--- src/rtl/mlsu_pkg.sv ---
// Shared types for the matrix-load address generator.
// The struct widths depend on module parameters, so the structs are stamped out by macros wherever the widths are known.
`define MLSU_TYPEDEF_LD_REQ_T(name, AW, IW) \
  typedef struct packed { \
    logic [AW-1:0] addr; \
    logic [AW-1:0] stride; \
    logic [15:0]   rows; \
    logic [15:0]   row_bytes; \
    logic [IW-1:0] id; \
  } name;

`define MLSU_TYPEDEF_AR_T(name, AW, IW) \
  typedef struct packed { \
    logic [AW-1:0] addr; \
    logic [7:0]    len; \
    logic [2:0]    size; \
    logic [1:0]    burst; \
    logic [IW-1:0] id; \
  } name;

`define MLSU_TYPEDEF_TXN_T(name, BS) \
  typedef struct packed { \
    logic [BS-1:0] offset; \
    logic [12:0]   nbytes; \
    logic          row_last; \
    logic          last; \
  } name;

package mlsu_pkg;
  localparam int PAGE_BYTES = 4096;
  localparam logic [1:0] AXI_BURST_INCR = 2'b01;

  typedef enum logic [1:0] {IDLE, ISSUE, DONE} mlsu_state_e;
endpackage

--- src/rtl/mlsu_load_addr_gen_if.sv ---
// Request, AXI AR and txn_ctrl handshakes of the load address generator.
interface mlsu_load_addr_gen_if #(
  parameter int AxiAddrWidth = 64,
  parameter int AxiIdWidth   = 4,
  parameter int BusSize      = 4
);
  `MLSU_TYPEDEF_LD_REQ_T(mlsu_ld_req_t, AxiAddrWidth, AxiIdWidth)
  `MLSU_TYPEDEF_AR_T(mlsu_ar_t, AxiAddrWidth, AxiIdWidth)
  `MLSU_TYPEDEF_TXN_T(mlsu_txn_t, BusSize)

  logic         req_valid_i;
  logic         req_ready_o;
  mlsu_ld_req_t req_i;
  logic         ar_valid_o;
  logic         ar_ready_i;
  mlsu_ar_t     ar_o;
  logic         txn_valid_o;
  logic         txn_ready_i;
  mlsu_txn_t    txn_o;

  modport master (
    input  req_valid_i, req_i, ar_ready_i, txn_ready_i,
    output req_ready_o, ar_valid_o, ar_o, txn_valid_o, txn_o
  );

  modport slave (
    output req_valid_i, req_i, ar_ready_i, txn_ready_i,
    input  req_ready_o, ar_valid_o, ar_o, txn_valid_o, txn_o
  );
endinterface

--- src/rtl/mlsu_burst_calc.sv ---
// Sizes the next burst: bounded by the bytes left in the row, the 4 KiB page and the max burst length.
module mlsu_burst_calc
  import mlsu_pkg::*;
#(
  parameter int BusBytes      = 16,
  parameter int MaxBurstBeats = 256,
  localparam int BusSize      = $clog2(BusBytes)
) (
  input  logic [11:0]        cur_addr,   // page-offset bits of the current address
  input  logic [15:0]        row_left,
  output logic [BusSize-1:0] offset,
  output logic [12:0]        nbytes,
  output logic [7:0]         len
);
  localparam int MaxBytes = MaxBurstBeats * BusBytes;

  logic [12:0] to4k, lenmax, cap;
  logic [13:0] tot;

  always_comb begin
    offset = cur_addr[BusSize-1:0];
    to4k   = 13'(PAGE_BYTES) - {1'b0, cur_addr};
    lenmax = 13'(MaxBytes) - {{(13-BusSize){1'b0}}, offset};
    cap    = (to4k < lenmax) ? to4k : lenmax;
    nbytes = (row_left < {3'b000, cap}) ? row_left[12:0] : cap;
    // beats covered from the aligned start of the first beat to the last byte
    tot    = {1'b0, nbytes} + 14'(offset) + 14'(BusBytes - 1);
    len    = 8'((tot >> BusSize) - 14'd1);
  end
endmodule

--- src/rtl/mlsu_load_addr_gen.sv ---
// Matrix-load address generator: splits one strided 2-D load into AXI INCR bursts,
// emitting an AR and a matching txn_ctrl entry per burst through a forked handshake.
module mlsu_load_addr_gen
  import mlsu_pkg::*;
#(
  parameter int AxiDataWidth  = 128,
  parameter int AxiAddrWidth  = 64,
  parameter int AxiIdWidth    = 4,
  parameter int MaxBurstBeats = 256
) (
  input  logic                clk_i,
  input  logic                rst_ni,
  mlsu_load_addr_gen_if.master bus,
  output logic                busy_o,
  output logic                done_o
);
  localparam int BusBytes = AxiDataWidth / 8;
  localparam int BusSize  = $clog2(BusBytes);

  if (MaxBurstBeats < 1 || MaxBurstBeats > 256 || (MaxBurstBeats & (MaxBurstBeats - 1)) != 0 ||
      MaxBurstBeats * BusBytes > PAGE_BYTES) begin : g_param_err
    $error("mlsu_load_addr_gen: illegal MaxBurstBeats for this bus width");
  end

  mlsu_state_e state_q, state_d;

  logic [AxiAddrWidth-1:0] cur_addr_q, row_base_q, stride_q;
  logic [15:0]             row_left_q, rows_left_q, row_bytes_q;
  logic [AxiIdWidth-1:0]   id_q;
  logic                    ar_sent_q, txn_sent_q;

  logic [BusSize-1:0] offset;
  logic [12:0]        nbytes;
  logic [7:0]         len;
  logic               row_last, last, issuing;
  logic               req_fire, ar_fire, txn_fire, burst_done;

  mlsu_burst_calc #(
    .BusBytes      (BusBytes),
    .MaxBurstBeats (MaxBurstBeats)
  ) u_calc (
    .cur_addr (cur_addr_q[11:0]),
    .row_left (row_left_q),
    .offset   (offset),
    .nbytes   (nbytes),
    .len      (len)
  );

  assign row_last = ({3'b000, nbytes} == row_left_q);
  assign last     = row_last && (rows_left_q == 16'd1);
  assign issuing  = (state_q == ISSUE);

  assign bus.req_ready_o = (state_q == IDLE);
  assign bus.ar_valid_o  = issuing && !ar_sent_q;
  assign bus.txn_valid_o = issuing && !txn_sent_q;

  assign req_fire   = bus.req_valid_i && bus.req_ready_o;
  assign ar_fire    = bus.ar_valid_o && bus.ar_ready_i;
  assign txn_fire   = bus.txn_valid_o && bus.txn_ready_i;
  // a burst retires once each channel has fired, in either order
  assign burst_done = issuing && (ar_sent_q || ar_fire) && (txn_sent_q || txn_fire);

  assign bus.ar_o.addr  = cur_addr_q;
  assign bus.ar_o.len   = len;
  assign bus.ar_o.size  = 3'(BusSize);
  assign bus.ar_o.burst = AXI_BURST_INCR;
  assign bus.ar_o.id    = id_q;

  assign bus.txn_o.offset   = offset;
  assign bus.txn_o.nbytes   = nbytes;
  assign bus.txn_o.row_last = row_last;
  assign bus.txn_o.last     = last;

  assign busy_o = (state_q != IDLE);

  always_ff @(posedge clk_i) begin
    if (!rst_ni) state_q <= IDLE;
    else         state_q <= state_d;
  end

  always_comb begin
    state_d = state_q;
    done_o  = 1'b0;
    case (state_q)
      IDLE: if (req_fire)
              state_d = (bus.req_i.rows != 16'd0 && bus.req_i.row_bytes != 16'd0) ? ISSUE : DONE;
      ISSUE: if (burst_done && last) state_d = DONE;
      DONE: begin
        done_o  = 1'b1;
        state_d = IDLE;
      end
      default: state_d = IDLE;
    endcase
  end

  always_ff @(posedge clk_i) begin
    if (!rst_ni) begin
      cur_addr_q  <= '0;
      row_base_q  <= '0;
      stride_q    <= '0;
      row_left_q  <= '0;
      rows_left_q <= '0;
      row_bytes_q <= '0;
      id_q        <= '0;
      ar_sent_q   <= 1'b0;
      txn_sent_q  <= 1'b0;
    end else begin
      if (req_fire) begin
        cur_addr_q  <= bus.req_i.addr;
        row_base_q  <= bus.req_i.addr;
        stride_q    <= bus.req_i.stride;
        row_left_q  <= bus.req_i.row_bytes;
        rows_left_q <= bus.req_i.rows;
        row_bytes_q <= bus.req_i.row_bytes;
        id_q        <= bus.req_i.id;
      end
      if (burst_done) begin
        ar_sent_q  <= 1'b0;
        txn_sent_q <= 1'b0;
        if (row_last) begin
          row_base_q  <= row_base_q + stride_q;
          cur_addr_q  <= row_base_q + stride_q;
          row_left_q  <= row_bytes_q;
          rows_left_q <= rows_left_q - 16'd1;
        end else begin
          cur_addr_q <= cur_addr_q + AxiAddrWidth'(nbytes);
          row_left_q <= row_left_q - {3'b000, nbytes};
        end
      end else begin
        if (ar_fire)  ar_sent_q  <= 1'b1;
        if (txn_fire) txn_sent_q <= 1'b1;
      end
    end
  end
endmodule

--- src/flat_wrapper.sv ---
// flat-port wrapper written by rule: the top's interface ports become plain ports
module mlsu_load_addr_gen_flat import mlsu_pkg::*;
#(
  parameter int AxiDataWidth  = 128,
  parameter int AxiAddrWidth  = 64,
  parameter int AxiIdWidth    = 4,
  parameter int MaxBurstBeats = 256
)
  (clk_i, rst_ni, busy_o, done_o, bus_req_valid_i, bus_req_i, bus_ar_ready_i, bus_txn_ready_i, bus_req_ready_o, bus_ar_valid_o, bus_ar_o, bus_txn_valid_o, bus_txn_o);
  mlsu_load_addr_gen_if #(.AxiAddrWidth(AxiAddrWidth), .AxiIdWidth(AxiIdWidth), .BusSize(4)) bus_i ();
  input  logic clk_i;
  input  logic rst_ni;
  output logic busy_o;
  output logic done_o;
  input wire logic [$bits(bus_i.req_valid_i)-1:0] bus_req_valid_i;
  input wire logic [$bits(bus_i.req_i)-1:0] bus_req_i;
  input wire logic [$bits(bus_i.ar_ready_i)-1:0] bus_ar_ready_i;
  input wire logic [$bits(bus_i.txn_ready_i)-1:0] bus_txn_ready_i;
  output wire logic [$bits(bus_i.req_ready_o)-1:0] bus_req_ready_o;
  output wire logic [$bits(bus_i.ar_valid_o)-1:0] bus_ar_valid_o;
  output wire logic [$bits(bus_i.ar_o)-1:0] bus_ar_o;
  output wire logic [$bits(bus_i.txn_valid_o)-1:0] bus_txn_valid_o;
  output wire logic [$bits(bus_i.txn_o)-1:0] bus_txn_o;
  assign bus_i.req_valid_i = bus_req_valid_i;
  assign bus_i.req_i = bus_req_i;
  assign bus_i.ar_ready_i = bus_ar_ready_i;
  assign bus_i.txn_ready_i = bus_txn_ready_i;
  assign bus_req_ready_o = bus_i.req_ready_o;
  assign bus_ar_valid_o = bus_i.ar_valid_o;
  assign bus_ar_o = bus_i.ar_o;
  assign bus_txn_valid_o = bus_i.txn_valid_o;
  assign bus_txn_o = bus_i.txn_o;
  mlsu_load_addr_gen #(.AxiDataWidth(AxiDataWidth), .AxiAddrWidth(AxiAddrWidth), .AxiIdWidth(AxiIdWidth), .MaxBurstBeats(MaxBurstBeats)) u_core (.clk_i(clk_i), .rst_ni(rst_ni), .bus(bus_i), .busy_o(busy_o), .done_o(done_o));
endmodule
--- config.mk ---
export PLATFORM = asap7
export DESIGN_NAME = mlsu_load_addr_gen_flat
export DESIGN_NICKNAME = d
export VERILOG_FILES = /design/src/rtl/mlsu_pkg.sv /design/src/rtl/mlsu_load_addr_gen_if.sv /design/src/rtl/mlsu_burst_calc.sv /design/src/rtl/mlsu_load_addr_gen.sv /design/src/flat_wrapper.sv
export SDC_FILE = /design/constraint.sdc
export NUM_CORES = 1
export LEC_CHECK = 0
export ABC_AREA = 1
export BUFFER_PORTS_ARGS = -buffer_cell BUFx4_ASAP7_75t_R
export CORE_ASPECT_RATIO = 1.25
export CORE_MARGIN = 1
export CORE_UTILIZATION = 60
export CORNER = TC
export DETAILED_ROUTE_END_ITERATION = 6
export GPL_TIMING_DRIVEN = 0
export HOLD_SLACK_MARGIN = 15.0
export PLACE_DENSITY = 0.82
export SYNTH_ARGS = -nofsm -noshare
export SYNTH_HDL_FRONTEND = slang
export SYNTH_SLANG_ARGS = --single-unit
--- constraint.sdc ---
# times in ps, capacitances in fF
create_clock -name clk_i -period 1720 [get_ports clk_i]
set_input_delay 258 -clock clk_i [delete_from_list [all_inputs] [get_ports clk_i]]
set_output_delay 258 -clock clk_i [all_outputs]
set_load 1 [all_outputs]
--- asap7_excerpts/config.mk ---
# Some lines of asap7/config.mk
# The design's config.mk overrides what is set with ?=.
export DONT_USE_CELLS          = *x1p*_ASAP7* *xp*_ASAP7*
export DONT_USE_CELLS          += SDF* ICG*
export IO_PLACER_H             ?= M4
export IO_PLACER_V             ?= M5
export PLACE_DENSITY ?= 0.60
export MIN_ROUTING_LAYER       ?= M2
export MIN_CLK_ROUTING_LAYER   ?= M4
export MAX_ROUTING_LAYER       ?= M7
--- asap7_excerpts/tech.lef ---
# Some lines of asap7/lef/asap7_tech_1x_201209.lef
LAYER M2
  TYPE ROUTING ;
  DIRECTION HORIZONTAL ;
  WIDTH 0.018 ;
  PITCH 0.045 0.036 ;
END M2
LAYER M3
  TYPE ROUTING ;
  DIRECTION VERTICAL ;
  PITCH 0.036 ;
  WIDTH 0.018 ;
END M3
LAYER M4
  TYPE ROUTING ;
  DIRECTION HORIZONTAL ;
  PITCH 0.048 ;
  WIDTH 0.024 ;
END M4
LAYER M5
  TYPE ROUTING ;
  DIRECTION VERTICAL ;
  PITCH 0.048 ;
  WIDTH 0.024 ;
END M5
LAYER M6
  TYPE ROUTING ;
  DIRECTION HORIZONTAL ;
  PITCH 0.064 ;
  WIDTH 0.032 ;
END M6
LAYER M7
  TYPE ROUTING ;
  DIRECTION VERTICAL ;
  PITCH 0.064 ;
  WIDTH 0.032 ;
  TYPE ROUTING ;
  DIRECTION VERTICAL ;
END M7
# Some lines of asap7/lef/asap7sc7p5t_28_R_1x_220121a.lef
SITE asap7sc7p5t
  CLASS CORE ;
  SIZE 0.054 BY 0.270 ;
END asap7sc7p5t
--- asap7_excerpts/setRC.tcl ---
# Some lines of asap7/setRC.tcl
# Resistance in kohm and capacitance in fF, per um of wire. Final timing uses extracted values instead.
set_layer_rc -layer M2 -resistance 4.62311E-02 -capacitance 1.84542E-01
set_layer_rc -layer M3 -resistance 3.63251E-02 -capacitance 1.53955E-01
set_layer_rc -layer M4 -resistance 2.03083E-02 -capacitance 1.89434E-01
set_layer_rc -layer M5 -resistance 1.93005E-02 -capacitance 1.71593E-01
set_layer_rc -layer M6 -resistance 1.18619E-02 -capacitance 1.76146E-01
set_layer_rc -layer M7 -resistance 1.25311E-02 -capacitance 1.47030E-01
set_wire_rc -signal -resistance 3.23151E-02 -capacitance 1.73323E-01
set_wire_rc -clock -resistance 5.13971E-02 -capacitance 1.44549E-01
--- asap7_excerpts/cells.lib ---
/* Parts of the Liberty data used for synthesis and timing (excerpt, values as in the source). It
   holds, for a selection of cell families, the type with the most total area after synthesis (run
   1). Some cells of the worst setup path after synthesis (run 1) are included. Delay tables are
   given for some arcs of that path, cut to the rows and columns near its slews and loads. Where
   several tables fit an arc's edges, the slowest sets its delay; tables that set no delay on this
   path are left out. All files have the units and conditions of the first. Other cells, attributes
   and tables are omitted. */
/* asap7/lib/NLDM/asap7sc7p5t_AO_RVT_TT_nldm_211120.lib.gz */
library (asap7sc7p5t_AO_RVT_TT_nldm_211120) {
  delay_model : table_lookup;
  capacitive_load_unit (1,ff);
  leakage_power_unit : "1pW";
  time_unit : "1ps";
  voltage_unit : "1V";
  nom_temperature : 25;
  nom_voltage : 0.7;
  operating_conditions (PVT_0P7V_25C) {
    process : 1;
    temperature : 25;
    voltage : 0.7;
  }
  lu_table_template (delay_template_7x7_x1) {
    variable_1 : input_net_transition;
    variable_2 : total_output_net_capacitance;
  }
  cell (AOI21x1_ASAP7_75t_R) {
    area : 0.11664;
    leakage_power () {
      value : 126.959;
    }
    pin (Y) {
      direction : output;
      function : "(!A1 * !B) + (!A2 * !B)";
      max_capacitance : 23.04;
      timing () {
        related_pin : "A1";
        timing_sense : negative_unate;
        timing_type : combinational;
        cell_rise (delay_template_7x7_x1) {
          index_1 ("5, 10, 20, 40");
          index_2 ("0.36, 0.72, 1.44, 2.88");
          values ( \
            "8.22399, 9.76198, 12.7172, 18.4167", \
            "9.4793, 11.0027, 13.9756, 19.7324", \
            "11.3523, 13.1862, 16.4899, 22.2574", \
            "14.0244, 16.2676, 20.1967, 27.066" \
          );
        }
      }
    }
    pin (A1) {
      direction : input;
      capacitance : 1.11252;
    }
    pin (A2) {
      direction : input;
      capacitance : 0.963289;
    }
    pin (B) {
      direction : input;
      capacitance : 1.13437;
    }
  }
}
/* asap7/lib/NLDM/asap7sc7p5t_INVBUF_RVT_TT_nldm_220122.lib.gz */
library (asap7sc7p5t_INVBUF_RVT_TT_nldm_211120) {
  lu_table_template (delay_template_7x7_x1) {
    variable_1 : input_net_transition;
    variable_2 : total_output_net_capacitance;
  }
  cell (BUFx3_ASAP7_75t_R) {
    area : 0.08748;
    pin (Y) {
      direction : output;
      function : "A";
      max_capacitance : 92.16;
      timing () {
        related_pin : "A";
        timing_sense : positive_unate;
        timing_type : combinational;
        cell_fall (delay_template_7x7_x1) {
          index_1 ("10, 20");
          index_2 ("2.88, 5.76, 11.52");
          values ( \
            "20.5664, 24.3236, 30.9962", \
            "24.2364, 27.9728, 34.4761" \
          );
        }
      }
    }
    pin (A) {
      direction : input;
      capacitance : 0.62959;
    }
  }
}
/* asap7/lib/NLDM/asap7sc7p5t_OA_RVT_TT_nldm_211120.lib.gz */
library (asap7sc7p5t_OA_RVT_TT_nldm_211120) {
  lu_table_template (delay_template_7x7_x1) {
    variable_1 : input_net_transition;
    variable_2 : total_output_net_capacitance;
  }
  cell (OAI21x1_ASAP7_75t_R) {
    area : 0.11664;
    pin (Y) {
      direction : output;
      function : "(!A1 * !A2) + (!B)";
      max_capacitance : 46.08;
      timing () {
        related_pin : "B";
        timing_sense : negative_unate;
        timing_type : combinational;
        when : "(!A1 * A2)";
        cell_fall (delay_template_7x7_x1) {
          index_1 ("20, 40");
          index_2 ("2.88, 5.76, 11.52");
          values ( \
            "19.373, 27.5656, 44.0847", \
            "25.0625, 34.3845, 50.7779" \
          );
        }
      }
    }
    pin (A1) {
      direction : input;
      capacitance : 1.1124;
    }
    pin (A2) {
      direction : input;
      capacitance : 0.952497;
    }
    pin (B) {
      direction : input;
      capacitance : 1.25069;
    }
  }
}
/* asap7/lib/NLDM/asap7sc7p5t_SEQ_RVT_TT_nldm_220123.lib */
library (asap7sc7p5t_SEQ_RVT_TT_nldm_220123) {
  lu_table_template (delay_template_7x7) {
    variable_1 : input_net_transition;
    variable_2 : total_output_net_capacitance;
  }
  cell (DFFHQNx1_ASAP7_75t_R) {
    area : 0.2916;
    leakage_power () {
      value : 229.737;
    }
    pin (QN) {
      direction : output;
      function : "IQN";
      max_capacitance : 46.08;
      timing () {
        related_pin : "CLK";
        timing_sense : non_unate;
        timing_type : rising_edge;
        cell_fall (delay_template_7x7) {
          index_1 ("5, 10, 20");
          index_2 ("2.88, 5.76, 11.52");
          values ( \
            "58.9449, 71.3712, 92.0028", \
            "60.6831, 73.1098, 93.7363", \
            "63.9543, 76.3841, 97.0178" \
          );
        }
      }
    }
    pin (CLK) {
      direction : input;
      capacitance : 0.474736;
    }
    pin (D) {
      direction : input;
      capacitance : 0.558822;
    }
    ff (IQN,IQNN) {
      clocked_on : "CLK";
      next_state : "!D";
    }
  }
}
/* asap7/lib/NLDM/asap7sc7p5t_SIMPLE_RVT_TT_nldm_211120.lib.gz */
library (asap7sc7p5t_SIMPLE_RVT_TT_nldm_211120) {
  lu_table_template (delay_template_7x7_x1) {
    variable_1 : input_net_transition;
    variable_2 : total_output_net_capacitance;
  }
  cell (NAND3x1_ASAP7_75t_R) {
    area : 0.16038;
    pin (Y) {
      direction : output;
      function : "(!A) + (!B) + (!C)";
      max_capacitance : 46.08;
      timing () {
        related_pin : "A";
        timing_sense : negative_unate;
        timing_type : combinational;
        cell_fall (delay_template_7x7_x1) {
          index_1 ("20, 40");
          index_2 ("0.72, 1.44");
          values ( \
            "10.548, 13.2876", \
            "13.0771, 16.8545" \
          );
        }
      }
    }
    pin (A) {
      direction : input;
      capacitance : 1.29358;
    }
    pin (B) {
      direction : input;
      capacitance : 1.26033;
    }
    pin (C) {
      direction : input;
      capacitance : 1.208;
    }
  }
  cell (NOR2x1_ASAP7_75t_R) {
    area : 0.08748;
    pin (Y) {
      direction : output;
      function : "(!A * !B)";
      max_capacitance : 46.08;
      timing () {
        related_pin : "B";
        timing_sense : negative_unate;
        timing_type : combinational;
        cell_rise (delay_template_7x7_x1) {
          index_1 ("5, 10, 20");
          index_2 ("1.44, 2.88");
          values ( \
            "11.1629, 16.8677", \
            "12.7294, 18.3724", \
            "15.8252, 21.623" \
          );
        }
      }
    }
    pin (A) {
      direction : input;
      capacitance : 1.00136;
    }
    pin (B) {
      direction : input;
      capacitance : 1.01718;
    }
  }
  cell (XOR2x1_ASAP7_75t_R) {
    area : 0.17496;
    pin (Y) {
      direction : output;
      function : "(A * !B) + (!A * B)";
      max_capacitance : 46.08;
      timing () {
        related_pin : "A";
        timing_sense : positive_unate;
        timing_type : combinational;
        when : "!B";
        cell_rise (delay_template_7x7_x1) {
          index_1 ("10, 20");
          index_2 ("0.72, 1.44, 2.88");
          values ( \
            "18.8994, 21.9904, 27.8812", \
            "22.1141, 25.1742, 31.0449" \
          );
        }
      }
    }
    pin (A) {
      direction : input;
      capacitance : 1.519;
    }
    pin (B) {
      direction : input;
      capacitance : 1.52258;
    }
  }
  cell (XOR2x2_ASAP7_75t_R) {
    area : 0.16038;
    leakage_power () {
      value : 239.295;
    }
    pin (Y) {
      direction : output;
      function : "(A * !B) + (!A * B)";
      max_capacitance : 92.16;
    }
    pin (A) {
      direction : input;
      capacitance : 0.920837;
    }
    pin (B) {
      direction : input;
      capacitance : 0.972031;
    }
  }
}
* Word-level counts from Yosys, hierarchy flattened
Index checks and enable logic that the tools add are counted.
Word-level totals: flip-flop bits (word level) 248, bits of input ports 169, output and inout port bits 105, word-level logic and storage cells 68
Cells by class: reductions and logical operators 21, bitwise operators 1, equal/unequal tests 6, add/subtract/negate cells 9, magnitude comparators 2, mux-type cells 19
Operators with widths (number):
- $mux W64 | 6
- $mux W16 | 6
- $add A64 B13 Y64 | 1
- $add A64 B64 Y64 | 1
- $reduce_bool A16 Y1 | 2
- $mux W13 | 2
- $eq A13 B16 Y1 | 1
- $eq A16 B1 Y1 const B | 1
- $lt A16 B13 Y1 | 1
- $sub A16 B1 Y16 const B | 1
- $sub A16 B13 Y16 | 1
- $lt A13 B13 Y1 | 1
- $sub A13 B12 Y13 const A | 1
- $sub A13 B4 Y13 const A | 1
- $add A12 B4 Y12 | 1
- $add A12 B4 Y12 const B | 1
- $logic_and A1 B1 Y1 | 10
- $sub A8 B1 Y8 const B | 1
- $mux W2 | 3
- $ne A2 B2 Y1 const B | 2
- $pmux W2 S2 | 1
- $reduce_bool A2 Y1 | 2
- $eq A2 B1 Y1 const B | 1
- $eq A2 B2 Y1 const B | 1
- 7 further kinds | 9

* Depth between registers and ports, before layout
Gate-level depths: netlist (run 1).
depth after elaboration 10, depth in mapped cells 28, depth with buffers taken out 26

* Cells and area by module
From an unflattened synthesis (run 1), not the netlist that was laid out.
Unflattened totals: cell total of the unflattened synthesis 3355, area total of the unflattened synthesis 375.202 µm²
By module, submodules not included:
- mlsu_load_addr_gen | seq. area each 72.317 µm², cells each 3044, area an instance 342.790 µm², times used 1
- mlsu_burst_calc | seq. area each 0.000 µm², cells each 311, area an instance 32.411 µm², times used 1

* Least setup slack after synthesis (run 1)
No wires, ideal clock.
kind reg2out, start reg u_core.cur_addr_q[4], end out bus_ar_o[16], buffers on the path 1, stages on the path, launching flop included 24, arrival time 611.0 ps, setup slack 851.0 ps, path through DFFHQNx1 NAND2x2 NOR2x2 NAND3x2 NOR3x2 XOR2x2 NAND3x1 NOR2x1 NAND2x2 BUFx3 NAND3x1 AOI21x1 OAI21x1 INVx1 AOI21x1 OAI21x1 NAND2x1 AOI21x1 NAND2x2 NOR2x2 NAND2x2 NOR2x2 NAND2x2 XOR2x1
On the way: longest elaborated chain between the ends 8
Ends and longest elaborated chain:
- from (decl) | line mlsu_load_addr_gen.sv:27 | logic [AxiAddrWidth-1:0] cur_addr_q, row_base_q, stride_q;
- from (signal assigned) | line mlsu_load_addr_gen.sv:109 | cur_addr_q <= bus.req_i.addr;
- from (signal assigned) | line mlsu_load_addr_gen.sv:122 | cur_addr_q <= row_base_q + stride_q;
- from (signal assigned) | line mlsu_load_addr_gen.sv:126 | cur_addr_q <= cur_addr_q + AxiAddrWidth'(nbytes);
- $sub A13 B12 Y13 (*) | line mlsu_burst_calc.sv:22 | to4k = 13'(PAGE_BYTES) - {1'b0, cur_addr};
- $lt A13 B13 Y1 | line mlsu_burst_calc.sv:24 | cap = (to4k < lenmax) ? to4k : lenmax;
- $mux W13 (*) | line mlsu_burst_calc.sv:24
- $lt A16 B13 Y1 | line mlsu_burst_calc.sv:25 | nbytes = (row_left < {3'b000, cap}) ? row_left[12:0] : cap;
- $mux W13 (*) | line mlsu_burst_calc.sv:25
- $add A12 B4 Y12 (*) (2 in a row) | line mlsu_burst_calc.sv:27 | tot = {1'b0, nbytes} + 14'(offset) + 14'(BusBytes - 1);
- $sub A8 B1 Y8 (*) | line mlsu_burst_calc.sv:28 | len = 8'((tot >> BusSize) - 14'd1);
- to (decl) | line flat_wrapper.sv:21 | output wire logic [$bits(bus_i.ar_o)-1:0] bus_ar_o;
Every way passes the cells marked *; elsewhere a longest branch is shown, timed or not.

* Worst setup path in the final report (run 1)
start reg u_core.cur_addr_q[4], end out bus_txn_o[1]
On the way: longest elaborated chain between the ends 6
Ends and longest elaborated chain:
- $sub A13 B12 Y13 (*) | line mlsu_burst_calc.sv:22
- $lt A13 B13 Y1 | line mlsu_burst_calc.sv:24
- $mux W13 (*) | line mlsu_burst_calc.sv:24
- $lt A16 B13 Y1 | line mlsu_burst_calc.sv:25
- $mux W13 (*) | line mlsu_burst_calc.sv:25
- $eq A13 B16 Y1 (*) | line mlsu_load_addr_gen.sv:49 | assign row_last = ({3'b000, nbytes} == row_left_q);
- to (decl) | line flat_wrapper.sv:23 | output wire logic [$bits(bus_i.txn_o)-1:0] bus_txn_o;
Marked as above.

* Use of the excerpt's cells after synthesis (run 1)
Cells by type:
- DFFHQNx1 | number 248, area of all instances 72.317 µm²
- AOI21x1 | number 242, area of all instances 28.227 µm²
- XOR2x2 | number 136, area of all instances 21.812 µm²
- NOR2x1 | number 192, area of all instances 16.796 µm²
- OAI21x1 | number 117, area of all instances 13.647 µm²
- NAND3x1 | number 19, area of all instances 3.047 µm²
- BUFx3 | number 9, area of all instances 0.787 µm²
- XOR2x1 | number 1, area of all instances 0.175 µm²
- other types (39) | number 1538, area of all instances 138.291 µm²
- total | number 2502, area of all instances 295.099 µm²

* Cell delays on the worst setup path before layout (run 1)
No wires, ideal clock.
Launch: kind reg2out, clock arrival at the launching flip-flop 0.0 ps
Arcs:
- DFFHQNx1 | timing arc CLK to QN, edges rise to fall, slew at the input 0.0 ps, load capacitance 5.00 fF, arc delay 66.4 ps, output arrival 66.4 ps
- NAND2x2 | timing arc A to Y, edges fall to rise, slew at the input 48.4 ps, load capacitance 5.86 fF, arc delay 34.8 ps, output arrival 101.1 ps
- NOR2x2 | timing arc B to Y, edges rise to fall, slew at the input 40.1 ps, load capacitance 5.51 fF, arc delay 25.8 ps, output arrival 126.9 ps
- NAND3x2 | timing arc B to Y, edges fall to rise, slew at the input 28.0 ps, load capacitance 9.94 fF, arc delay 38.3 ps, output arrival 165.2 ps
- NOR3x2 | timing arc A to Y, edges rise to fall, slew at the input 57.9 ps, load capacitance 7.27 fF, arc delay 35.0 ps, output arrival 200.2 ps
- XOR2x2 | timing arc A to Y, edges fall to rise, slew at the input 41.8 ps, load capacitance 3.41 fF, arc delay 47.6 ps, output arrival 247.7 ps
- NAND3x1 | timing arc A to Y, edges rise to fall, slew at the input 21.4 ps, load capacitance 1.01 fF, arc delay 11.9 ps, output arrival 259.6 ps
- NOR2x1 | timing arc B to Y, edges fall to rise, slew at the input 15.0 ps, load capacitance 1.92 fF, arc delay 16.2 ps, output arrival 275.8 ps
- NAND2x2 | timing arc A to Y, edges rise to fall, slew at the input 23.3 ps, load capacitance 3.68 fF, arc delay 14.8 ps, output arrival 290.7 ps
- BUFx3 | timing arc A to Y, edges fall to fall, slew at the input 19.0 ps, load capacitance 8.25 fF, arc delay 30.4 ps, output arrival 321.1 ps
- NAND3x1 | timing arc B to Y, edges fall to rise, slew at the input 23.0 ps, load capacitance 3.24 fF, arc delay 29.0 ps, output arrival 350.1 ps
- AOI21x1 | timing arc A2 to Y, edges rise to fall, slew at the input 43.5 ps, load capacitance 5.40 fF, arc delay 30.3 ps, output arrival 380.4 ps
- OAI21x1 | timing arc A2 to Y, edges fall to rise, slew at the input 43.6 ps, load capacitance 2.72 fF, arc delay 27.9 ps, output arrival 408.3 ps
- INVx1 | timing arc A to Y, edges rise to fall, slew at the input 40.6 ps, load capacitance 1.11 fF, arc delay 15.8 ps, output arrival 424.1 ps
- AOI21x1 | timing arc A1 to Y, edges fall to rise, slew at the input 17.2 ps, load capacitance 1.25 fF, arc delay 14.9 ps, output arrival 439.0 ps
- OAI21x1 | timing arc B to Y, edges rise to fall, slew at the input 23.3 ps, load capacitance 3.63 fF, arc delay 22.5 ps, output arrival 461.6 ps
- NAND2x1 | timing arc B to Y, edges fall to rise, slew at the input 29.7 ps, load capacitance 1.65 fF, arc delay 20.5 ps, output arrival 482.1 ps
- AOI21x1 | timing arc A1 to Y, edges rise to fall, slew at the input 28.9 ps, load capacitance 3.33 fF, arc delay 23.2 ps, output arrival 505.2 ps
- NAND2x2 | timing arc A to Y, edges fall to rise, slew at the input 29.3 ps, load capacitance 2.99 fF, arc delay 22.0 ps, output arrival 527.2 ps
- NOR2x2 | timing arc B to Y, edges rise to fall, slew at the input 24.2 ps, load capacitance 2.88 fF, arc delay 15.9 ps, output arrival 543.2 ps
- NAND2x2 | timing arc B to Y, edges fall to rise, slew at the input 17.1 ps, load capacitance 2.99 fF, arc delay 16.1 ps, output arrival 559.3 ps
- NOR2x2 | timing arc B to Y, edges rise to fall, slew at the input 21.2 ps, load capacitance 3.56 fF, arc delay 16.4 ps, output arrival 575.7 ps
- NAND2x2 | timing arc B to Y, edges fall to rise, slew at the input 19.1 ps, load capacitance 1.52 fF, arc delay 13.4 ps, output arrival 589.1 ps
- XOR2x1 | timing arc A to Y, edges rise to rise, slew at the input 15.6 ps, load capacitance 1.00 fF, arc delay 21.9 ps, output arrival 611.0 ps
End of the path: arrival time 611.0 ps, required time 1462.0 ps, setup slack 851.0 ps

==> results of run 1 <==
[report_power, final]
part,switching (mW),total [mW],internal [mW]
Sequential,0.0177,0.211,0.194
Combinational,0.179,0.329,0.151
Clock,0.0723,0.141,0.0689
Total,0.269,0.682,0.413
[metal layers]
metal  vias to the layer above  wire length (µm)  track usage [%]
M3                        2089              4400             37.7
M6                           4                 7                0
M1                        9060                 -                -
M5                          12               548             7.07
M2                       12990              2600             35.1
M7                           -                 3                0
M4                         378              1140             4.03
[final timing paths]
path | start | endpoint | slack [ps] | depth (start not counted)
hold / removal | u_core.row_bytes_q[0]$_SDFFE_PN0P_ | u_core.row_bytes_q[0]$_SDFFE_PN0P_ | 65 | 2
setup / recovery | u_core.cur_addr_q[4]$_SDFFE_PN0P_ | bus_txn_o[1] | 661 | 20
hold reg to reg | u_core.row_bytes_q[0]$_SDFFE_PN0P_ | u_core.row_bytes_q[0]$_SDFFE_PN0P_ | 65 | 2
setup reg to reg | u_core.cur_addr_q[4]$_SDFFE_PN0P_ | u_core.row_base_q[31]$_SDFF_PN0_ | 953 | 20
[cells by family (layout without fill, tap and decap cells)]
| group | after synthesis | count (layout) | share of synthesized area, % |
|---|---|---|---|
| xor gates and xnor gates | 174 | 174 | 9.47 |
| adders and majority gates | 7 | 7 | 0.336 |
| and+or+nand+nor | 791 | 791 | 24.9 |
| DFF | 248 | 248 | 24.5 |
| buffers and inverters | 372 | 667 | 7.08 |
| AOI/OAI and AO/OA | 908 | 908 | 33.7 |
| other | 2 | 5 | 0.0296 |
[through the flow]
step	cell area (µm²)	util [%]	total power, mW
4_1_cts	335	68.9	0.678
5_1_grt	335	68.9	0.697
2_1_floorplan	295	-	0.468
6_report	335	68.9	0.682
3_3_place_gp	328	67.5	0.539
3_5_place_dp	328	67.5	0.542
[area by class of cell]
type                       instances  area share [%]
sequential                       248            21.6
multi-input combinational       1880            60.3
tie                                5          0.0653
inverter                         233            3.07
clock inverter                    10           0.536
buffer                           139            3.18
timing repair buffer             267            8.14
clock buffer                      18            1.55
tap                              182            1.59
[flip-flops by register name (all words and copies together), names as in the netlist]
name                count
u_core.ar_sent_q        1
u_core.row_left_q      16
u_core.txn_sent_q       1
u_core.row_bytes_q     16
u_core.row_base_q      64
u_core.state_q          2
u_core.id_q             4
u_core.cur_addr_q      64
u_core.stride_q        64
u_core.rows_left_q     16
[cell usage after synthesis, types with 2 or more instances]
cell	count	area [µm²]
AO21x1	254	22.2
DFFHQNx1	248	72.3
AOI21x1	242	28.2
INVx1	228	9.97
AND2x2	196	17.1
NOR2x1	192	16.8
NAND2x1	183	16.0
OA21x2	168	17.1
XOR2x2	136	21.8
BUFx2	126	9.19
OAI21x1	117	13.6
AND3x1	88	7.70
OR3x1	42	3.67
XNOR2x2	35	5.61
AO221x1	30	4.37
AO32x1	27	3.15
NAND3x1	19	3.05
AND4x1	17	1.74
AOI22x1	16	2.33
OA211x2	16	1.87
AOI221x1	11	2.25
NAND2x2	11	1.60
AND5x1	10	1.17
AOI211x1	9	1.57
BUFx3	9	0.787
OA22x2	8	1.17
OAI22x1	8	1.17
NOR2x2	7	1.02
OR4x1	7	0.714
MAJx2	6	0.787
NOR3x1	6	0.962
INVx2	5	0.292
OR2x2	5	0.437
OR5x1	4	0.467
BUFx6f	2	0.292
NAND3x2	2	0.583
XNOR2x1	2	0.350
[worst reg2reg max path: cells and delay by family, from the launching register on]
kind / cells / stage delay [ps]
AND/OR/NAND/NOR: 10 / 354
AO/OA/AOI/OAI: 7 / 195
buffers and inverters: 3 / 129
flip-flops: 1 / 75
==> results.yml, run 1 <==
sta:
  finalSetupViolCount: 0
  final.setup.tns_ps: 0
  whs_ps: 64.9
  setup_slack_ps: 661
  maxSlewHeadroom_pct: 55.9
  final_max_slew_viol_count: 0
  fmax_mhz: 944
  final_hold_viol_count: 0
  min_period_over_period_pct: 61.6
  fin_skew_ps: 11.4
  layout_min_cycle_time_ps: 1059
  rsz0062_at_grt: "false"
  worst_pin_slew_ps: 141
route:
  drt_iter0_drc: 572
  route.detailed.drc: 0
  finalWirelength_mm: 8.69
  num_vias: 24533
  wl_per_cell_um: 2.91
  via_per_inst: 8.23
  ant_nets: 0
  first_pass_iters: 4
final_layout:
  final_nets: 2960
  fillCellCount: 2720
  area_growth_pct: 13.4
  multi_input_area_um2: 202
  seq_area_um2: 72.3
  final_common_cell: "BUFx4"
  n_antenna_cell: 0
  fin_cells: 2982
  layout_common_cells: "BUFx4 (267), AO21x1 (254), DFFHQNx1 (248)"
  drive_gt1_share_pct: 36.9
cts:
  clk_latency_ps: 92
  cts_root_buffer: "BUFx8"
  postCtsSetupBuffers: 0
  cts.sinks: 248
  cts_resized: 0
  cts_hold_buffers: 0
  clk_pin_slew_ps: 19
  cts_max_path_buffers: 3
  tritoncts: "built"
  cts_buffers: 16
  htreeDepth: 1
floorplanning:
  die_area_um2: 585
  die_h_um: 26.8
  row_count: 91
  core_area_um2: 486
  die_w_um: 21.8
  pin_count: 274
  initial_core_util_pct: 60.8
worst_setup_path:
  critPathSlowestCell: "DFFHQNx1"
  path_cells: "NAND2x2 -> NOR2x2 -> NAND3x2 -> OAI21x1 -> INVx1 -> OAI21x1 -> AOI21x1 -> AOI21x1 -> OAI21x1 -> NOR2x1 -> NOR2x1 -> NOR2x1 -> OA21x2 -> NAND2x1 -> BUFx3 -> INVx2 -> BUFx3 -> BUFx3 -> BUFx2 -> BUFx4"
  crit_family: "simple AND/OR/NAND/NOR gates"
  cp.arrival_ps: 801
  worst-path-buf-inv: 7
  cp-end-kind: "output pin"
  start_kind: "register"
  crit_required_ps: 1462
  crit_fanout: 10
  critical_path_class: "reg -> out"
  slowest_delay_ps: 75
synth:
  netlist_instances: 2502
  ys_types: 47
  async_flop_share_pct: 0
  syn-cell-area_um2: 295
  yosys_warnings: 1
  synth_seq_cells: 248
  synth-seq-area-share_pct: 24.5
  ys.flop_type: "DFFHQNx1"
  postSynthAreaPerCell_um2: 0.118
power_and_ir_drop:
  ir_drop_mv: 0.858
  power_density_nw_per_um2: 2040
  leakagePower_nw: 308
worst_hold_path:
  hold_path_class: "reg -> reg"
global_routing:
  grt_pass1_wl_mm: 12.6
  grt.overflow.total: 0
  grtUsageTotal_pct: 17.3
  grt_pass1_vias: 22494
  grt_max_degree: 26
placed_design:
  pre_cts_ws_ps: 774
  dp_cells: 2954
  routabilityCongestion: 0.643
  dp_hpwl_mm: 7.05
  portBuffers: 267
flow_run:
  cap_viol_max_count: 0
run_status:
  status: "complete, no violations"
Power figures use the tool's default switching activity.
==> run 2: changes to the inputs <==
Settings changed: ABC_AREA 1 to 0, CORE_UTILIZATION 60 to 54, PLACE_DENSITY 0.82 to 0.78.
Clock period 1720 ps to 870 ps, I/O delays scaled along.
==> results.yml, run 2 <==
synth:
  synth_seq_cells: 248
  async_flop_share_pct: 0
  ys.flop_type: "DFFHQNx1"
  netlist_instances: 2368
  synth_top_area_share_pct: 25.1
  ys_types: 48
  yosys_warnings: 1
  synthTopCellsByCount: "DFFHQNx1 (248), AO21x1 (196), OA211x2 (180)"
  yosysTopAreaCell: "DFFHQNx1"
  yosysMostFrequentCell: "DFFHQNx1"
  synthTopCellsByArea: "DFFHQNx1 (25%), OA211x2 (7.3%), OA21x2 (6.0%)"
  synth-seq-area-share_pct: 25.1
  syn-cell-area_um2: 288
  postSynthAreaPerCell_um2: 0.122
final_layout:
  fin_util_pct: 62.6
  drive_gt1_share_pct: 50.9
  final_nets: 2844
  seq_area_um2: 72.3
  fillCellCount: 2856
  fin_cells: 2872
  multi_input_area_um2: 196
  n_antenna_cell: 0
  largest_registers: "u_core.cur_addr_q: 64 flops, u_core.row_base_q: 64 flops, u_core.stride_q: 64 flops"
  layout_common_cells: "BUFx4 (267), DFFHQNx1 (248), AO21x1 (192)"
  fin_area_um2: 330
  area_growth_pct: 14.8
  final_common_cell: "BUFx4"
sta:
  worst_pin_slew_ps: 105
  layout_min_cycle_time_ps: 861
  fin_skew_ps: 8.28
  min_period_over_period_pct: 99.0
  fmax_mhz: 1160
  finalSetupViolCount: 0
  final_hold_viol_count: 0
  maxSlewHeadroom_pct: 67.1
  final_max_slew_viol_count: 0
worst_setup_path:
  worst-path-buf-inv: 8
  crit_family: "buffers and inverters"
  endpoint: "bus_txn_o[0]"
  path_cells: "AND4x1 -> BUFx2 -> AND5x2 -> XNOR2x2 -> MAJx2 -> AO221x1 -> AND2x4 -> AO21x2 -> BUFx6f -> BUFx6f -> OA21x2 -> BUFx3 -> INVx1 -> BUFx2 -> AND4x1 -> BUFx2 -> BUFx4"
  r2r_slack_ps: 95
  critPathSlowestCell: "DFFHQNx1"
  reg2reg_depth: 19
  path_depth: 17
  path_common_cell: "BUFx2"
  start_kind: "register"
  cp.arrival_ps: 731
  crit_required_ps: 740
  crit_fanout: 10
  timing.rr.start: "u_core.cur_addr_q[3]$_SDFFE_PN0P_"
  slowest_delay_ps: 60
  r2r_end: "u_core.cur_addr_q[56]$_SDFFE_PN0P_"
  cp-end-kind: "output pin"
  critical_path_class: "reg -> out"
  crit_start: "u_core.cur_addr_q[5]$_SDFFE_PN0P_"
cts:
  cts_buffers: 16
  cts_max_path_buffers: 3
  clk_pin_slew_ps: 21
  htreeDepth: 1
  tritoncts: "built"
  cts_root_buffer: "BUFx8"
  cts.sinks: 248
  clk_latency_ps: 89
  cts_hold_buffers: 0
power_and_ir_drop:
  power_density_nw_per_um2: 4470
  leakagePower_nw: 311
  total_power_mw: 1.48
  ir_drop_mv: 2.74
floorplanning:
  row_count: 95
  die_w_um: 22.6
  die_h_um: 27.8
  die_area_um2: 630
  pin_count: 274
  initial_core_util_pct: 54.5
  core_area_um2: 528
placed_design:
  dp_hpwl_mm: 7.55
  placed_area_um2: 321
  dp_cells: 2828
  routabilityCongestion: 0.682
  portBuffers: 267
route:
  first_pass_iters: 5
  ant_nets: 0
  via_per_inst: 9.02
  route.detailed.drc: 0
  num_vias: 25918
  wl_per_cell_um: 3.42
  drt_iter0_drc: 715
  finalWirelength_mm: 9.81
global_routing:
  grtUsageTotal_pct: 18.0
  grt_pass1_wl_mm: 13.7
  grt.overflow.total: 0
  grt_pass1_vias: 23116
  grt_max_degree: 23
flow_run:
  cap_viol_max_count: 0
worst_hold_path:
  hold_path_class: "reg -> reg"
run_status:
  status: "complete, no violations"
[run 2: power breakdown]
part	internal (mW)	switching (mW)
logic	0.370	0.367
clock network	0.171	0.133
registers	0.388	0.0472
[run 2: stage by stage]
step	worst slack, ps	hold WS, ps	TNS (ps)
2_1_floorplan	119	55.6	0
3_3_place_gp	-6.20	57.3	-6.20
3_5_place_dp	-7.15	59.0	-7.15
4_1_cts	1.63	59.4	0
5_1_grt	-0.253	62.1	-0.253
6_report	8.62	59.3	0
[run 2: worst min path at each step]
stage | cells after the start | slack (ps) | start | endpoint
2_1_floorplan | 1 | 56 | u_core.row_bytes_q[10]$_SDFFE_PN0P_ | u_core.row_bytes_q[10]$_SDFFE_PN0P_
3_3_place_gp | 1 | 57 | u_core.row_bytes_q[10]$_SDFFE_PN0P_ | u_core.row_bytes_q[10]$_SDFFE_PN0P_
3_5_place_dp | 1 | 59 | u_core.row_bytes_q[10]$_SDFFE_PN0P_ | u_core.row_bytes_q[10]$_SDFFE_PN0P_
4_1_cts | 1 | 59 | u_core.row_bytes_q[8]$_SDFFE_PN0P_ | u_core.row_bytes_q[8]$_SDFFE_PN0P_
5_1_grt | 1 | 62 | u_core.row_bytes_q[10]$_SDFFE_PN0P_ | u_core.row_bytes_q[10]$_SDFFE_PN0P_
6_report | 1 | 59 | u_core.row_bytes_q[10]$_SDFFE_PN0P_ | u_core.row_bytes_q[10]$_SDFFE_PN0P_
[run 2: what timing repair did]
action                     CTS  global route
gates cloned                 0             1
setup buffers                6            14
setup endpoints to repair    7             6
resized for setup           17            11
pin swaps                    3            11
[run 2: layer usage]
metal	track usage (%)	vias to the layer above	routed length, µm
M1	-	9032	-
M2	37.1	13634	2890
M3	37.8	2718	4710
M4	5.14	506	1480
M5	7.48	20	708
M6	0.0597	8	21
M7	0.169	-	6
[run 2: cells by family (layout without fill, tap and decap cells)]
group	after synthesis	in the layout	synth area share [%]
flip-flops	248	248	25.1
buffers and inverters	340	651	7.07
other	2	5	0.0304
AND/OR/NAND/NOR	752	752	23.9
adder cells (fa/ha/maj)	75	75	3.45
XOR/XNOR	182	182	10.1
AO/OA/AOI/OAI	769	769	30.2
[run 2: layout make-up]
class                   count  area share, %
clock buffers              25           2.12
plain buffers             164           3.88
clock inverters             1         0.0309
flip-flops and latches    248           21.9
well taps                 190           1.68
inverters                 173           2.31
tie cells                   5         0.0662
repair buffers            288           8.82
multi-input cells        1778           59.2
==> run 3: changes to the inputs <==
Settings changed: CORE_UTILIZATION 54 to 60, PLACE_DENSITY 0.78 to 0.9.
Clock period 870 ps to 990 ps, I/O delays scaled along.
==> results.yml, run 3 (synthesis gave the netlist of run 2 again) <==
worst_setup_path:
  r2r_end: "u_core.row_base_q[22]$_SDFF_PN0_"
  crit_family: "buffers and inverters"
  cp.arrival_ps: 827
  start_kind: "register"
  worst-path-buf-inv: 9
  reg2reg_depth: 18
  timing.rr.start: "u_core.cur_addr_q[7]$_SDFFE_PN0P_"
  crit_fanout: 19
  path_cells: "AND4x1 -> BUFx2 -> AND5x1 -> XNOR2x2 -> MAJx2 -> AO221x1 -> AND2x2 -> AO21x1 -> BUFx3 -> BUFx2 -> OA21x2 -> BUFx3 -> INVx1 -> BUFx2 -> BUFx2 -> BUFx2 -> BUFx4"
  critPathSlowestCell: "BUFx2"
  crit_start: "u_core.cur_addr_q[7]$_SDFFE_PN0P_"
  crit_required_ps: 842
  cp-end-kind: "output pin"
  r2r_slack_ps: 185
  path_common_cell: "BUFx2"
  critical_path_class: "reg -> out"
  endpoint: "bus_txn_o[1]"
  slowest_delay_ps: 76
  path_depth: 17
floorplanning:
  pin_count: 274
  die_area_um2: 572
  die_h_um: 26.5
  core_area_um2: 475
  initial_core_util_pct: 60.6
  row_count: 90
  die_w_um: 21.6
final_layout:
  area_growth_pct: 13.3
  drive_gt1_share_pct: 50.0
  final_nets: 2824
  n_antenna_cell: 0
  final_common_cell: "BUFx4"
  largest_registers: "u_core.cur_addr_q: 64 flops, u_core.row_base_q: 64 flops, u_core.stride_q: 64 flops"
  layout_common_cells: "BUFx4 (267), DFFHQNx1 (248), AO21x1 (196)"
cts:
  cts_max_path_buffers: 3
  clk_pin_slew_ps: 19
  cts_resized: 0
  postCtsSetupBuffers: 0
  htreeDepth: 1
  cts_root_buffer: "BUFx8"
  clk_latency_ps: 88
  cts_buffers: 15
  tritoncts: "built"
  cts.sinks: 248
sta:
  setup_slack_ps: 14.4
  rsz0062_at_grt: "false"
  final_hold_viol_count: 0
  finalSetupViolCount: 0
  fin_skew_ps: 9.24
  final.setup.tns_ps: 0
  min_period_over_period_pct: 98.5
  final_max_slew_viol_count: 0
  worst_pin_slew_ps: 121
  layout_min_cycle_time_ps: 976
  fmax_mhz: 1030
  maxSlewHeadroom_pct: 62.3
route:
  route.detailed.drc: 0
  drt_iter0_drc: 744
  finalWirelength_mm: 9.44
  first_pass_iters: 4
  num_vias: 25806
  wl_per_cell_um: 3.32
  ant_nets: 0
  via_per_inst: 9.08
placed_design:
  dp_hpwl_mm: 7.31
  routabilityCongestion: 0.714
  portBuffers: 267
  pre_cts_ws_ps: 103
power_and_ir_drop:
  ir_drop_mv: 1.59
  leakagePower_nw: 304
  power_density_nw_per_um2: 3790
flow_run:
  cap_viol_max_count: 0
global_routing:
  grt_pass1_vias: 23330
  grt_max_degree: 25
  m3_usage_pct: 39.7
  grt.overflow.total: 0
  gr-max-usage-layer: "M3"
  m2_usage_pct: 37.6
  grtUsageTotal_pct: 19.0
  m4_usage_pct: 6.49
  grt_pass1_wl_mm: 13.3
run_status:
  status: "complete, no violations"
worst_hold_path:
  hold_path_class: "reg -> reg"
run 3: cell count changes in the layout (fill, tap and decap cells not counted), sizes merged:
cell	previous run	this run
BUF	477	454
INV	174	176
CKINVDC	0	1
run 3: cell type report:
type | count | area (µm²)
inverter | 173 | 7.58
multi-input combinational | 1778 | 195
timing repair buffer | 267 | 27.3
clock inverter | 4 | 0.642
sequential | 248 | 72.3
fill | 2389 | 149
tie | 5 | 0.219
buffer | 166 | 12.7
tap | 180 | 5.25
clock buffer | 21 | 5.12
run 3: routing by layer:
layer / vias to the layer above / wire length [µm] / part of all wire (%)
M1: 8991 / - / -
M2: 13275 / 2480 / 26
M3: 2914 / 4540 / 48
M4: 607 / 1640 / 17
M5: 17 / 764 / 8.1
M6: 2 / 17 / 0.18
M7: - / 0 / 0
run 3: metrics by stage:
step | cell area [µm²] | hold slack [ps] | cells | total power [mW] | util (%)
3_5_place_dp | 320 | 58.2 | 2818 | 1.01 | 67.4
3_3_place_gp | 320 | 57.3 | 2818 | 0.998 | 67.4
4_1_cts | 326 | 58.8 | 2843 | 1.22 | 68.7
5_1_grt | 326 | 59.9 | 2842 | 1.25 | 68.6
2_1_floorplan | 288 | 55.6 | 2371 | 0.855 | -
6_report | 326 | 59.5 | 2842 | 1.24 | 68.6
run 3: worst min-delay path by stage:
stage	start	cells after the start	end	slack, ps
final	u_core.row_bytes_q[11]$_SDFFE_PN0P_	1	u_core.row_bytes_q[11]$_SDFFE_PN0P_	60
after global routing	u_core.row_bytes_q[10]$_SDFFE_PN0P_	1	u_core.row_bytes_q[10]$_SDFFE_PN0P_	60
after CTS	u_core.row_bytes_q[10]$_SDFFE_PN0P_	1	u_core.row_bytes_q[10]$_SDFFE_PN0P_	59
after detailed placement	u_core.row_bytes_q[10]$_SDFFE_PN0P_	1	u_core.row_bytes_q[10]$_SDFFE_PN0P_	58
after global placement	u_core.row_bytes_q[10]$_SDFFE_PN0P_	1	u_core.row_bytes_q[10]$_SDFFE_PN0P_	57
after floorplan	u_core.row_bytes_q[10]$_SDFFE_PN0P_	1	u_core.row_bytes_q[10]$_SDFFE_PN0P_	56
run 3: power breakdown:
part / internal, mW / switching (mW) / leakage, nW
clock network: 0.110 / 0.114 / 8.43
logic: 0.311 / 0.318 / 240
registers: 0.341 / 0.0423 / 55.8
total: 0.763 / 0.474 / 304
run 3: repair_timing:
action	4_1_cts	5_1_grt
endpoints found under the hold margin	0	0
endpoints found under the setup margin	0	1
hold buffers	0	0
